==> src/rtl/lc3_wb_pkg.sv <==
// Shared types, constants and the NZP helper for the LC3 writeback stage.
package lc3_wb_pkg;

  localparam int DATA_W   = 16;
  localparam int NUM_REGS = 8;
  localparam int ADDR_W   = $clog2(NUM_REGS);

  typedef logic [DATA_W-1:0] word_t;
  typedef logic [ADDR_W-1:0] reg_addr_t;

  typedef enum logic [1:0] {
    WB_ALU = 2'd0,
    WB_MEM = 2'd1,
    WB_PC  = 2'd2,
    WB_NPC = 2'd3
  } w_ctrl_t;

  localparam logic [2:0] PSR_N = 3'b100;
  localparam logic [2:0] PSR_Z = 3'b010;
  localparam logic [2:0] PSR_P = 3'b001;

  // Condition code of a committed value: negative wins, then zero, else positive.
  function automatic logic [2:0] nzp(input word_t value);
    if (value[DATA_W-1])
      return PSR_N;
    else if (value == '0)
      return PSR_Z;
    else
      return PSR_P;
  endfunction

endpackage

==> src/rtl/lc3_regfile.sv <==
// 8x16 general register file: one synchronous write port, two combinational
// read ports. Reads see only registered state, so a same-cycle write is not
// bypassed to the read ports.
module lc3_regfile
  import lc3_wb_pkg::*;
(
  input  logic      clock,
  input  logic      reset,
  input  logic      write_en,
  input  reg_addr_t write_addr,
  input  word_t     write_data,
  input  reg_addr_t read_addr1,
  input  reg_addr_t read_addr2,
  output word_t     read_data1,
  output word_t     read_data2
);

  word_t regs [NUM_REGS];

  // Clear every register on reset (reset beats a concurrent write), otherwise commit the write.
  always_ff @(posedge clock) begin
    if (reset) begin
      for (int i = 0; i < NUM_REGS; i++)
        regs[i] <= '0;
    end else if (write_en) begin
      regs[write_addr] <= write_data;
    end
  end

  assign read_data1 = regs[read_addr1];
  assign read_data2 = regs[read_addr2];

endmodule

==> src/rtl/lc3_writeback.sv <==
// LC3 writeback stage: selects the write-back value, commits it to the
// register file and updates the NZP status register, and serves the two
// source-register reads for the execute stage.
module lc3_writeback
  import lc3_wb_pkg::*;
(
  input  logic        clock,
  input  logic        reset,
  input  logic        enable_writeback,
  input  logic [1:0]  W_Control_in,
  input  logic [15:0] npc,
  input  logic [15:0] aluout,
  input  logic [15:0] pcout,
  input  logic [15:0] memout,
  input  logic [2:0]  sr1,
  input  logic [2:0]  sr2,
  input  logic [2:0]  dr,
  output logic [15:0] VSR1,
  output logic [15:0] VSR2,
  output logic [2:0]  psr
);

  w_ctrl_t w_sel;
  word_t   dr_in;

  assign w_sel = w_ctrl_t'(W_Control_in);

  // Pick the value to be written back according to the source select.
  always_comb begin
    dr_in = aluout;
    case (w_sel)
      WB_ALU:  dr_in = aluout;
      WB_MEM:  dr_in = memout;
      WB_PC:   dr_in = pcout;
      WB_NPC:  dr_in = npc;
      default: dr_in = aluout;
    endcase
  end

  // Status flags follow the most recent commit and are cleared on reset.
  always_ff @(posedge clock) begin
    if (reset)
      psr <= 3'b000;
    else if (enable_writeback)
      psr <= nzp(dr_in);
  end

  lc3_regfile u_regfile (
    .clock      (clock),
    .reset      (reset),
    .write_en   (enable_writeback),
    .write_addr (dr),
    .write_data (dr_in),
    .read_addr1 (sr1),
    .read_addr2 (sr2),
    .read_data1 (VSR1),
    .read_data2 (VSR2)
  );

endmodule

==> config.mk <==
export PLATFORM = asap7
export DESIGN_NAME = lc3_writeback
export DESIGN_NICKNAME = d
export VERILOG_FILES = /design/src/rtl/lc3_wb_pkg.sv /design/src/rtl/lc3_regfile.sv /design/src/rtl/lc3_writeback.sv
export SDC_FILE = /design/constraint.sdc
export NUM_CORES = 1
export LEC_CHECK = 0
export BUFFER_PORTS_ARGS = -buffer_cell BUFx4_ASAP7_75t_R
export CORE_MARGIN = 1
export CORE_UTILIZATION = 40
export CORNER = TC
export DETAILED_ROUTE_END_ITERATION = 8
export GPL_TIMING_DRIVEN = 0
export SYNTH_ARGS = -nofsm -noshare
export SYNTH_HDL_FRONTEND = slang
export SYNTH_SLANG_ARGS = --single-unit
==> constraint.sdc <==
# times in ps, capacitances in fF
create_clock -name clock -period 400 [get_ports clock]
set_input_delay 40 -clock clock [delete_from_list [all_inputs] [get_ports clock]]
set_output_delay 40 -clock clock [all_outputs]
set_load 0.5 [all_outputs]
======== After elaboration in Yosys (flattened, before gate mapping) ========
Memories as Yosys holds them, arrays and structs flattened.
Index checks and enable logic that the tools add are counted.
storage, ports and cells
  register bits after elaboration ......... 3
  bits in latches ......................... 0
  memory bits (writable) .................. 128
  bits in read-only memories .............. 0
  input bits .............................. 78
  output and inout bits ................... 35
  word-level logic and storage cells ...... 19
  memories ................................ 1
memory list
  name            depth  bits a word  read ports  clocked after memory_dff  write ports  RTL line           RTL
  u_regfile.regs  8      16           2           0                         8            lc3_regfile.sv:18  word_t regs [NUM_REGS];
cells by class
  add/subtract/negate cells ............... 0
  multiply operators ...................... 0
  div/mod/pow operators ................... 0
  $lt $le $gt $ge ......................... 0
  equal/unequal tests ..................... 3
  shift-type cells ........................ 0
  mux-type cells .......................... 11
  bitwise logic cells ..................... 0
  reductions and logical operators ........ 3
operator list
  operator            number
  $pmux 16 s4         1
  $logic_not 16->1    1
  $mux 16             1
  $reduce_or 16->1    1
  $mux 1              6
  $mux 3              2
  $eq 2x2->1 const B  2
  $eq 2x1->1 const B  1
  $logic_not 2->1     1
  $mux 2              1

======== Logic depth before layout (Yosys ltp) ========
Gate-level depths: netlist of the first run.
  depth in word-level cells ............... 5
  gate-level depth with buffers ........... 8

======== Modules after synthesis ========
Synthesis of the first run repeated with hierarchy kept, for this count alone.
unflattened totals
  cells, all modules ...................... 1018
  area total of the unflattened synthesis .. 123.434 um2
modules (own cells, without submodules)
  module         instances  cells an instance  area each (um2)  sequential area each (um2)
  lc3_regfile    1          874                109.787          37.325
  lc3_writeback  1          144                13.647           0.875

======== Worst setup path after synthesis of the first run ========
No wires, ideal clock.
  path kind ............................... input -> register
  start ................................... in W_Control_in[1]
  end ..................................... reg psr[0]
  setup time .............................. 6.3 ps
  data arrival time ....................... 259.9 ps
  path slack .............................. 133.8 ps
  stages on the path ...................... 8
  buffers on the path ..................... 2
  cells stage by stage .................... BUFx12f > BUFx12f > NAND2x1 > OA211x2 > NOR2x2 > OR4x1 > OR5x1 > AO32x1
on the way
  longest elaborated chain between the ends .. 5
ends and longest elaborated chain
  what                                RTL line             RTL
  start, declared                     lc3_writeback.sv:10  input logic [1:0] W_Control_in,
  $eq 2x2->1 (tied with other cells)  lc3_writeback.sv:31  case (w_sel)
  $pmux 16 s4 *                       lc3_writeback.sv:31
  $logic_not 16->1                    lc3_wb_pkg.sv:26     else if (value == '0)
  $mux 2                              lc3_wb_pkg.sv:26
  $mux 3 *                            lc3_wb_pkg.sv:24     if (value[DATA_W-1])
  end signal, assigned                lc3_writeback.sv:45  psr <= nzp(dr_in);
  end, declared                       lc3_writeback.sv:20  output logic [2:0] psr
Mark *: on every way between the ends. The rest lies on a longest branch, timed or not.
A chain may end at the register's enable or synchronous reset.

==> results.md, run 1 <==
Run status:
- The run finished with clean final reports.

Timing:
- The accumulated negative setup slack is 0 ps.
- Setup repair after global routing left no endpoint under its margin.
- In this run the tightest slew margin relative to its limit is between 60% and 70%.
- The final max-slew violation count was 0.
- Between clock sinks in the finished design, the worst skew comes to 0 ps.
- In the finished design, the share of the clock period the worst path needs comes to between 80% and 90%.
- The count of endpoints failing hold in the final timing report is 0.
- For this run, the top clock speed supported by timing is between 2000 and 3000 MHz.
- The clock period could shrink to between 300 and 400 ps.
- The final setup violation count is 0.
- At the pin with the least slew margin, the transition time is roughly 110 ps.

Floorplan:
- The initial utilization of the core area, before any placement, comes to 40.8%.
- The number of rows created at floorplan is 64.
- In this run the standard cell core region covers approximately 300 µm².
- The die is 19.6 µm tall.
- The die is 19.6 µm wide.
- The number of I/O pins is between 100 and 150.
- The floorplan step defined a die boundary enclosing approximately 380 µm².

Drt:
- The mean number of vias per cell is between 7 and 8.
- The number of detailed-route iterations in the first pass is 4.
- For this block, wires on M2 add up to about 1500 µm.
- The number of violations reported at the end of detailed-routing iteration 0 is 263.
- After detailed routing, the average wire length per cell comes to around 2.8 µm.
- The remaining antenna violation count after routing is 0.
- Detailed routing placed a total of ~510 µm of wire on M4.
- The total wire length is 3760 µm.
- In the routed design, unresolved DRC markers number 0.
- The amount of wire on M3 after detailed routing is roughly 1600 µm.
- Detailed routing inserted a total of 10400 vias.

Critical path:
- The largest individual stage delay along the critical path comes from the cell DFFHQNx1.
- The maximum fanout count along the critical path is 3.
- The cell family contributing the most delay on the critical path is flip-flops.
- The logic depth of the worst register-to-register path is 3.
- Traced cell by cell, the critical path runs through NAND2x1 -> OA211x2 -> OR3x1 -> OA21x2 -> BUFx4.
- The kind of start point of the critical path is a flip-flop.
- The type of the worst setup path is flip-flop to output port.
- Together, buffers and inverters on the worst path number 1.
- STA puts the critical path data required time at between 300 and 400 ps.
- The critical path crosses 5 cells after its start point.
- The endpoint kind of the worst setup timing path is an output port.
- Data on the critical path arrives at its endpoint at a little under 300 ps.
- The largest single stage delay on the critical path is 69 ps.

Min path:
- The worst hold path was traced through 4 stages.
- In this run the worst hold path is classified as input pin to flip-flop.

Global routing:
- The number of global-route vias before repair came to roughly 9000.
- The first-pass GRT wire length is between 5000 and 6000 µm.
- The total grt overflow is 0.
- Across every metal layer, demand over resource in global routing totals 11.8%.
- The pin count of the biggest net entering global routing is 17.

Clock network:
- For this design, the sink count on the clock tree is around 130.
- In this run, CTS created clock tree buffers numbering 17.
- The cell sitting at the root of the clock tree is a BUFx4.
- The source-to-sink clock delay at the later pin of the worst-skew pair is roughly 86 ps.
- The number of resized instances in the post-cts repair step is 0.
- No sink is reached through more buffers than the 2 on the longest clock path.
- TritonCTS built the clock tree.
- The clock tree synthesis step divided the H-tree into 4 levels.
- After clock tree synthesis, the clock-pin slew on the worst setup and hold paths is roughly 18 ps.

Cells and area:
- Relative to the synthesized area, the layout overhead comes to 17.9%.
- The number of antenna diodes in the final layout is 0.
- After filler insertion, the fill cell instance count of the layout stands at ~1700.
- The proportion of layout cells with a drive suffix above 1 is between 40% and 50%.
- After the last flow step, the layout net total stands at roughly 1300.
- In the final layout, the multi-input gates occupy a little over 70 µm².
- Once layout is complete, the utilization of the core stands at a little under 50%.
- The sequential cells in the finished layout cover a total of around 38 µm².
- The final instance area is ~150 µm².

Place:
- Routability-driven placement finished with a final weighted congestion of 0.715.
- The area of placed instances is roughly 140 µm².
- Port buffering added between 100 and 150 buffers.
- The half-perimeter wire length after detailed placement is 2900 µm.

Yosys:
- The area share of the largest cell type after synthesis is 30.9%.
- The post-synthesis net count is 1158.
- The biggest area contributor in the post-synthesis netlist is DFFHQNx1.
- The predominant post-synthesis flop cell is DFFHQNx1.
- In this run, synthesis produced a sequential element count of 131.
- The commonest cells after synthesis are INVx1 (141), DFFHQNx1 (131), NAND2x1 (130), OA211x2 (129), OA21x2 (128).
- In the post-synthesis netlist, the biggest area contributors are DFFHQNx1 (31%), OA211x2 (12%), OA21x2 (11%).
- After synthesis the cells add up to approximately 120 µm².
- For this run, the number of Yosys warnings is 1.
- The sequential share of the synthesized area is roughly 31%.
- The share of flip-flops with an asynchronous set or reset is 0%.
- The mean instance size in the synthesized netlist is ~0.11 µm².
- Yosys instantiated no cell more often than INVx1.
- Synthesis produced a netlist whose cell count is approximately 1100.
- The count of different cell masters after synthesis is 21.

Run:
- Max-cap violations in this run came to 0.

Power:
- VDD sags by at most 0.00260 V.
- Power spread over the standard cell area amounts to 7710 nW/µm².
- Summed over all cells, the static leakage comes to about 0.14 µW.
-- state kept, by name (all words and copies together), names as in the netlist --
register        cells
u_regfile.regs    128
psr                 3
-- cells in the final DEF (no fill, tap or decap), types with 5 or more instances in the layout --
master,Yosys,routed
NAND2x1,130,130
BUFx2,92,93
OA21x2,128,128
OA211x2,129,129
NOR2x2,5,5
OR3x1,65,65
BUFx10,0,16
CKINVDCx5p33,0,5
OAI21x1,97,97
BUFx4,0,110
AO21x1,96,96
INVx1,141,141
DFFHQNx1,131,131
OR4x1,7,7
NOR2x1,44,44
-- worst min-delay path, cell delays in order --
cell and delay (ps):
BUFx2 13, BUFx4 25, OR3x1 17, OAI21x1 7
-- per-layer routing --
layer / vias to the layer above / part of all wire [%] / global-route usage [%]
M5: 0 / 3.0 / 3.15
M7: - / 0 / 0
M1: 3948 / - / -
M4: 71 / 14 / 4.65
M6: 0 / 0 / 0
M2: 5628 / 41 / 29.7
M3: 764 / 43 / 20.5
-- worst paths after layout --
kind	from	to	slack, ps
setup / recovery	u_regfile.regs[5][6]	VSR2[6]	66
hold / removal	enable_writeback	psr[1]	3
setup reg to reg	u_regfile.regs[7][14]	u_regfile.regs[7][14]	266
hold reg to reg	psr[0]	psr[0]	65
-- final cells by class --
type                       instances  area share (%)
inverter                         141            4.24
clock buffer                      20            3.22
tap                              128            2.57
multi-input combinational        711            49.0
sequential                       131            26.3
clock inverter                    12            1.68
buffer                            97            5.31
timing repair buffer             110            7.70
-- power breakdown --
group / internal (µW) / leakage (µW) / switching [µW]
clock: 271 / 0.00902 / 202
sequential: 408 / 0.0290 / 14.7
combinational: 112 / 0.103 / 114
total: 791 / 0.141 / 332
-- through the flow --
step | setup slack, ps | hold slack, ps | instances | power [µW]
final | 65.6 | 3.23 | 1350 | 1120
after global routing | 59.8 | 0.921 | 1350 | 1150
after CTS | 66.6 | 1.26 | 1350 | 1120
after detailed placement | 55.4 | 64.2 | 1317 | 661
after global placement | 55.9 | 64.9 | 1317 | 661
after floorplan | 134 | 49.7 | 1080 | 586
-- cells by family after synthesis --
family | synth area share (%)
flops | 30.9
compound gates | 39.2
simple gates | 18.6
buf+inv | 11.3
-- timing repair --
item,in CTS,in global routing
endpoints found under the hold margin,3,0
setup buffers,0,0
hold buffers,1,0
endpoints found under the setup margin,0,0
(Power assumes the default switching activity.)
==> run 2, diff against run 1 <==
==> constraint.sdc (replaced) <==
# times in ps, capacitances in fF
create_clock -name clock -period 290 [get_ports clock]
set_input_delay 29 -clock clock [delete_from_list [all_inputs] [get_ports clock]]
set_output_delay 29 -clock clock [all_outputs]
set_load 0.5 [all_outputs]
==> run 2 against run 1 <==
The run now ends with negative setup slack unresolved. Routed wire length up 0.88%. Non-clock buffer count rose by 30. Die area is the same. Power rose by 40%. Register-to-register slack lost 120 ps. Critical path depth did not move. Sequential share of layout area decreased by 0.70 points. Hold slack better by 9.4 ps.
==> results.md, run 2 (synthesis results as in run 1) <==
Run status:
- Status: finished with violations (was finished clean).
- The final reports fail on negative setup slack.

Timing:
- The final setup slack of the worst path is -22.0 ps (was 65.6 ps).
- The actual slew at the worst max-slew pin is 105 ps (about the same).
- The maximum clock skew at final layout was 0 ps (unchanged).
- The final setup violation count is 32 (was 0).
- Derived from the worst setup path, the maximum achievable clock frequency is ~3200 MHz.
- In the finished design, the share of the clock period the worst path needs comes to 108%.
- The worst slew slack as a fraction of its limit is 67.3% (was 67.1%).
- Setup repair after global routing missed its margin: true (was false).
- The final-layout worst hold slack is 12.6 ps (was 3.23 ps).
- The count of endpoints failing hold in the final timing report is 0 (unchanged).
- The final max-slew violation count was 0 (unchanged).
- The final critical delay including setup and external delays is between 300 and 400 ps.

Clock network:
- The number of H-tree branching levels is 4 (unchanged).
- The source-to-sink clock delay at the later pin of the worst-skew pair was 86 ps (about the same).
- The clock-pin slew reported for the worst setup and hold paths after clock tree synthesis was 18 ps (about the same).
- The number of buffers created by CTS is 17 (unchanged).
- The CTS tree is built (unchanged).
- The clock tree root buffer cell is BUFx4 (unchanged).
- The clock tree buffer depth is 2 (unchanged).
- The number of sinks handled by clock tree synthesis is 131 (unchanged).

Critical path:
- The slowest stage cell on the critical path is DFFHQNx1 (unchanged).
- The maximum fanout count along the critical path is 3 (unchanged).
- The setup slack on the worst flop-to-flop path is 142 ps (was 266 ps).
- The required time of the critical path is 261 ps (was 360 ps).
- The endpoint kind of the worst setup timing path is an output port (unchanged).
- The type of the worst setup path is flip-flop to output port (unchanged).
- The arrival time at the worst endpoint is 283 ps (was 294 ps).
- The category of cells accounting for the largest share of critical-path delay is flip-flops (unchanged).
- The largest stage delay on the critical path is 67 ps (was 69 ps).
- The number of buffers and inverters on the critical path was 1 (unchanged).
- List of cells traversed by the critical path: NAND2x1 -> OA211x2 -> OR3x1 -> OA21x2 -> BUFx6f (was NAND2x1 -> OA211x2 -> OR3x1 -> OA21x2 -> BUFx4).
- The kind of start point of the critical path is a flip-flop (unchanged).

Run:
- The number of max-cap violations is 0 (unchanged).

Cells and area:
- Biggest registers after layout: u_regfile.regs (128), psr (3) (unchanged).
- The antenna cell count is 0 (unchanged).
- Most used cells in the layout excluding fill and tap cells: INVx1 (141), DFFHQNx1 (131), NAND2x1 (130), OA211x2 (129), OA21x2 (128) (unchanged).
- The number of flip-flops under the largest register name is 128 (unchanged).
- The combined area of the multi-input logic cells is 71.3 µm² (unchanged).
- The proportion of layout cells with a drive suffix above 1 is 42.6% (was 41.2%).
- The number of inserted filler cells in the final layout is 1675 (was 1679).
- The leading cell type in the layout, fill and taps excluded is INVx1 (unchanged).
- The number of nets in the layout was 1317 (was 1287).
- The area taken by flip-flops and latches came to 38.2 µm² (unchanged).
- The largest register by flop count was u_regfile.regs (unchanged).
- The post-synthesis to final-layout area growth is 21.1% (was 17.9%).

Floorplan:
- The number of rows created at floorplan is 64 (unchanged).
- The area of the core was 302 µm² (unchanged).
- The vertical die dimension is 19.6 µm (unchanged).
- The chip width is 19.6 µm (unchanged).
- The number of I/O pins was 113 (unchanged).
- The initial cell density of the core was 40.8% (unchanged).
- The area of the die is 383 µm² (unchanged).

Global routing:
- The total grt overflow was 0 (unchanged).
- The first-pass GRT wire length came to 5500 µm (was 5460 µm).
- The number of global-route vias before repair is 9015 (was 8896).
- The overall fraction of global-route tracks in use came to 11.8% (about the same).
- The pin count of the biggest net entering global routing was 17 (unchanged).

Place:
- The half-perimeter wire length after detailed placement came to 2900 µm (unchanged).
- The final weighted congestion of routability-driven global placement is 0.715 (unchanged).
- The worst slack at placement is -43.6 ps (was 55.4 ps).
- The port buffer count is 109 (unchanged).

Drt:
- The number of violations reported at the end of detailed-routing iteration 0 is 270 (was 263).
- The per-cell routed wire length is 2.75 µm (was 2.79 µm).
- The total wire length is 3790 µm (was 3760 µm).
- The remaining antenna violation count after routing is 0 (unchanged).
- The mean number of vias per cell came to 7.66 (was 7.71).
- The number of detailed-route iterations in the first pass was 4 (unchanged).
- The remaining routing DRC violations was 0 (unchanged).
- The total via count in the routed design is 10600 (was 10400).

Min path:
- The type of the tightest min-delay check is input pin to flip-flop (unchanged).

Power:
- The leakage power figure was 0.149 µW (was 0.141 µW).
- The power density over the cells is 10500 nW/µm² (was 7710 nW/µm²).
- The maximum vdd ir drop is 0.00359 V (was 0.00260 V).
## run 2: path summary, 6_finish.rpt
check	start	endpoint	depth (start not counted)
max	u_regfile.regs[5][5]	VSR1[5]	5
min	reset	psr[2]	4
max reg2reg	u_regfile.regs[7][11]	u_regfile.regs[7][11]	4
min reg2reg	psr[0]	psr[0]	2
## run 2: power breakdown
| part | total, µW | switching, µW | internal, µW | leakage, µW |
|---|---|---|---|---|
| Sequential | 582 | 19.6 | 562 | 0.0290 |
| Clock | 653 | 279 | 373 | 0.00902 |
| Combinational | 333 | 164 | 169 | 0.111 |
## run 2: per-stage QoR
step	setup TNS (ps)	instance area (µm²)	std cells	utilization (%)	power, µW
after floorplan	0	123	1080	-	809
after global placement	-81.1	138	1317	45.7	911
after detailed placement	-81.9	138	1317	45.7	912
after CTS	-555	148	1367	49.1	1570
after global routing	-721	149	1380	49.4	1600
final	-494	149	1380	49.4	1570
## run 2: repair_timing
item                       4_1_cts  5_1_grt
hold endpoints to repair         3        1
setup endpoints to repair       32       32
gates resized for setup         64        0
setup buffers                   14       12
pin swaps                       95       65
hold buffers                     4        1
## run 2: layer usage
| metal | share of wire [%] | wire length [µm] | GRT usage [%] | vias to the layer above |
|---|---|---|---|---|
| M2 | 41 | 1560 | 29.7 | 5736 |
| M3 | 43 | 1640 | 20.8 | 756 |
| M4 | 13 | 490 | 4.71 | 69 |
| M6 | 0 | 0 | 0 | 0 |
| M7 | 0 | 0 | 0 | - |
| M1 | - | - | - | 4008 |
| M5 | 2.8 | 108 | 2.99 | 0 |
## run 2: cell type report
cell class / instances / share of cell area, %
flip-flops and latches: 131 / 25.6
plain buffers: 97 / 5.17
well taps: 128 / 2.50
multi-input cells: 711 / 47.7
repair buffers: 140 / 10.1
clock inverters: 12 / 1.64
clock buffers: 20 / 3.13
inverters: 141 / 4.13
## run 2: worst register-to-register path, stage delays in order (launching register included)
cell,delay (ps)
DFFHQNx1,62
BUFx3,26
OR3x1,27
INVx1,9
AO21x1,15
==> run 3, diff against run 2 <==
--- a/config.mk
+++ b/config.mk
@@ -7,10 +7,11 @@
 export LEC_CHECK = 0
 export BUFFER_PORTS_ARGS = -buffer_cell BUFx4_ASAP7_75t_R
 export CORE_MARGIN = 1
-export CORE_UTILIZATION = 40
+export CORE_UTILIZATION = 50
 export CORNER = TC
 export DETAILED_ROUTE_END_ITERATION = 8
 export GPL_TIMING_DRIVEN = 0
+export PLACE_DENSITY = 0.74
 export SYNTH_ARGS = -nofsm -noshare
 export SYNTH_HDL_FRONTEND = slang
 export SYNTH_SLANG_ARGS = --single-unit
==> run 3 against run 2 <==
The run still ends with negative setup slack unresolved. Fmax up 0.81%. Clock skew stayed put. Register-to-register slack worse by 23 ps. Combinational power decreased by 1%. Largest cell class unchanged. Clock power fell by 7.2%. First-iteration DRC count up 8.1%. Flip-flop and latch count stayed put. Critical path depth unchanged. Worst setup slack gained 2.5 ps. Cell area decreased by 0.49%. Non-clock buffer count increased by 2. Count of clock-buffer cells in the layout down 1.
==> results.md, run 3 (synthesis results as in run 1) <==
Timing:
- The final-layout worst hold slack is 11.6 ps (was 12.6 ps).
- The count of endpoints failing hold in the final timing report was 0 (unchanged).
- The final setup violation count came to 32 (unchanged).
- The final max-slew violation count is 0 (unchanged).
- The highest achievable clock rate is 3230 MHz (was 3200 MHz).
- Setup repair after global routing missed its margin: true (unchanged).
- The worst slew slack as a fraction of its limit is 68.2% (was 67.3%).
- The actual slew at the worst max-slew pin is 102 ps (was 105 ps).
- The final critical delay including setup and external delays is 310 ps (was 312 ps).
- The final setup slack of the worst path is -19.5 ps (was -22.0 ps).
- The maximum clock skew at final layout is 0 ps (unchanged).
- The final critical-path share of the clock period is 107% (was 108%).

Global routing:
- The number of global-route vias before repair is 9247 (was 9015).
- The pin count of the biggest net entering global routing was 17 (unchanged).
- The total grt overflow came to 0 (unchanged).
- The overall fraction of global-route tracks in use is 13.5% (was 11.8%).
- The first-pass GRT wire length is 5240 µm (was 5500 µm).

Run status:
- Failing checks: negative setup slack (unchanged).
- Status: finished with violations (unchanged).

Drt:
- The total wire length came to 3570 µm (was 3790 µm).
- The remaining routing DRC violations is 0 (unchanged).
- The number of detailed-route iterations in the first pass came to 4 (unchanged).
- The mean number of vias per cell is 7.78 (was 7.66).
- The per-cell routed wire length came to 2.61 µm (was 2.75 µm).
- The remaining antenna violation count after routing is 0 (unchanged).
- The total via count in the routed design is 10600 (about the same).
- The number of violations reported at the end of detailed-routing iteration 0 is 292 (was 270).

Cells and area:
- The number of nets in the layout was 1319 (was 1317).
- Most used cells in the layout excluding fill and tap cells: INVx1 (141), DFFHQNx1 (131), NAND2x1 (130), OA211x2 (129), OA21x2 (128) (unchanged).
- The number of flip-flops under the largest register name is 128 (unchanged).
- Biggest registers after layout: u_regfile.regs (128), psr (3) (unchanged).
- The antenna cell count is 0 (unchanged).
- The final instance area was 149 µm² (about the same).
- The proportion of layout cells with a drive suffix above 1 was 42.7% (was 42.6%).
- The leading cell type in the layout, fill and taps excluded is INVx1 (unchanged).
- The post-synthesis to final-layout area growth is 20.5% (was 21.1%).
- The largest register by flop count is u_regfile.regs (unchanged).

Power:
- The maximum vdd ir drop is 0.00721 V (was 0.00359 V).
- The power density over the cells was 10200 nW/µm² (was 10500 nW/µm²).
- The total chip power is 1520 µW (was 1570 µW).
- The leakage power figure came to 0.148 µW (was 0.149 µW).

Floorplan:
- The area of the die is 314 µm² (was 383 µm²).
- The initial cell density of the core was 51.2% (was 40.8%).
- The vertical die dimension is 17.7 µm (was 19.6 µm).
- The chip width was 17.7 µm (was 19.6 µm).
- The number of I/O pins was 113 (unchanged).
- The number of rows created at floorplan was 57 (was 64).
- The area of the core is 241 µm² (was 302 µm²).

Clock network:
- The clock tree buffer depth is 2 (unchanged).
- The clock-pin slew reported for the worst setup and hold paths after clock tree synthesis is 20 ps (was 18 ps).
- The number of sinks handled by clock tree synthesis was 131 (unchanged).
- The clock tree root buffer cell is BUFx4 (unchanged).
- The number of buffers created by CTS is 17 (unchanged).
- The CTS tree is built (unchanged).
- The source-to-sink clock delay at the later pin of the worst-skew pair is 87 ps (was 86 ps).
- The number of H-tree branching levels is 4 (unchanged).

Place:
- The port buffer count is 109 (unchanged).
- The area of placed instances came to 138 µm² (about the same).
- The final weighted congestion of routability-driven global placement was 0.627 (was 0.715).
- The worst slack at placement came to -35.0 ps (was -43.6 ps).
- The half-perimeter wire length after detailed placement came to 2670 µm (was 2900 µm).

Critical path:
- The largest stage delay on the critical path is 65 ps (was 67 ps).
- The maximum fanout count along the critical path is 3 (unchanged).
- The instance count on the critical path was 5 (unchanged).
- The required time of the critical path is 261 ps (about the same).
- The logic depth of the worst register-to-register path is 5 (was 4).
- The endpoint kind of the worst setup timing path is an output port (unchanged).
- List of cells traversed by the critical path: NAND2x1 -> OA211x2 -> OR3x1 -> OA21x2 -> BUFx6f (unchanged).
- The kind of start point of the critical path is a flip-flop (unchanged).
- The type of the worst setup path is flip-flop to output port (unchanged).
- The number of buffers and inverters on the critical path came to 1 (unchanged).
- The category of cells accounting for the largest share of critical-path delay is flip-flops (unchanged).
- The arrival time at the worst endpoint was 281 ps (was 283 ps).
- The setup slack on the worst flop-to-flop path is 119 ps (was 142 ps).
- The slowest stage cell on the critical path was DFFHQNx1 (unchanged).

Run:
- The number of max-cap violations is 0 (unchanged).

Min path:
- The cell depth of the worst hold path was 5 (was 4).
- The type of the tightest min-delay check was input pin to flip-flop (unchanged).
-- run 3: what timing repair did --
action	in CTS	in global routing
hold buffers	4	1
endpoints found under the hold margin	3	1
setup buffers	21	7
pin swaps	99	70
gates resized for setup	64	0
setup endpoints to repair	32	32
-- run 3: final timing paths --
kind                                        endpoint                  from
worst min-delay path            u_regfile.regs[2][1]                 dr[2]
worst max register to register  u_regfile.regs[7][5]  u_regfile.regs[7][5]
worst min register to register                psr[0]                psr[0]
worst max-delay path                         VSR1[8]  u_regfile.regs[5][8]
-- run 3: metal layers --
layer | wire, µm | vias to the layer above | track usage, %
M6 | 0 | 0 | 0
M7 | 0 | - | 0
M4 | 522 | 98 | 5.92
M2 | 1310 | 5675 | 31.9
M3 | 1630 | 853 | 25.2
M1 | - | 4012 | -
M5 | 106 | 0 | 3.10
-- run 3: stage by stage --
step / TNS [ps] / std cells / utilization, %
6_report: -426 / 1368 / 61.7
2_1_floorplan: 0 / 1080 / -
5_1_grt: -635 / 1368 / 61.7
3_5_place_dp: -64.8 / 1303 / 57.2
4_1_cts: -421 / 1360 / 61.4
3_3_place_gp: -66.0 / 1303 / 57.2
-- run 3: area by class of cell --
| class | instances | area (µm²) |
|---|---|---|
| Inverter | 141 | 6.17 |
| Sequential cell | 131 | 38.2 |
| Multi-Input combinational cell | 711 | 71.3 |
| Clock inverter | 13 | 2.62 |
| Buffer | 97 | 7.73 |
| Fill cell | 1298 | 92.3 |
| Tap cell | 114 | 3.32 |
| Clock buffer | 19 | 4.01 |
| Timing Repair Buffer | 142 | 15.3 |
-- run 3: tightest hold or removal path, stage by stage --
cell     delay, ps
BUFx4           22
OR4x1           16
BUFx2           23
OAI21x1          9
OA21x2          16
-- run 3: power breakdown --
part	switching, µW	leakage [µW]	internal [µW]
Combinational	160	0.111	169
Clock	282	0.00809	324
Sequential	18.9	0.0290	562
Total	461	0.148	1060
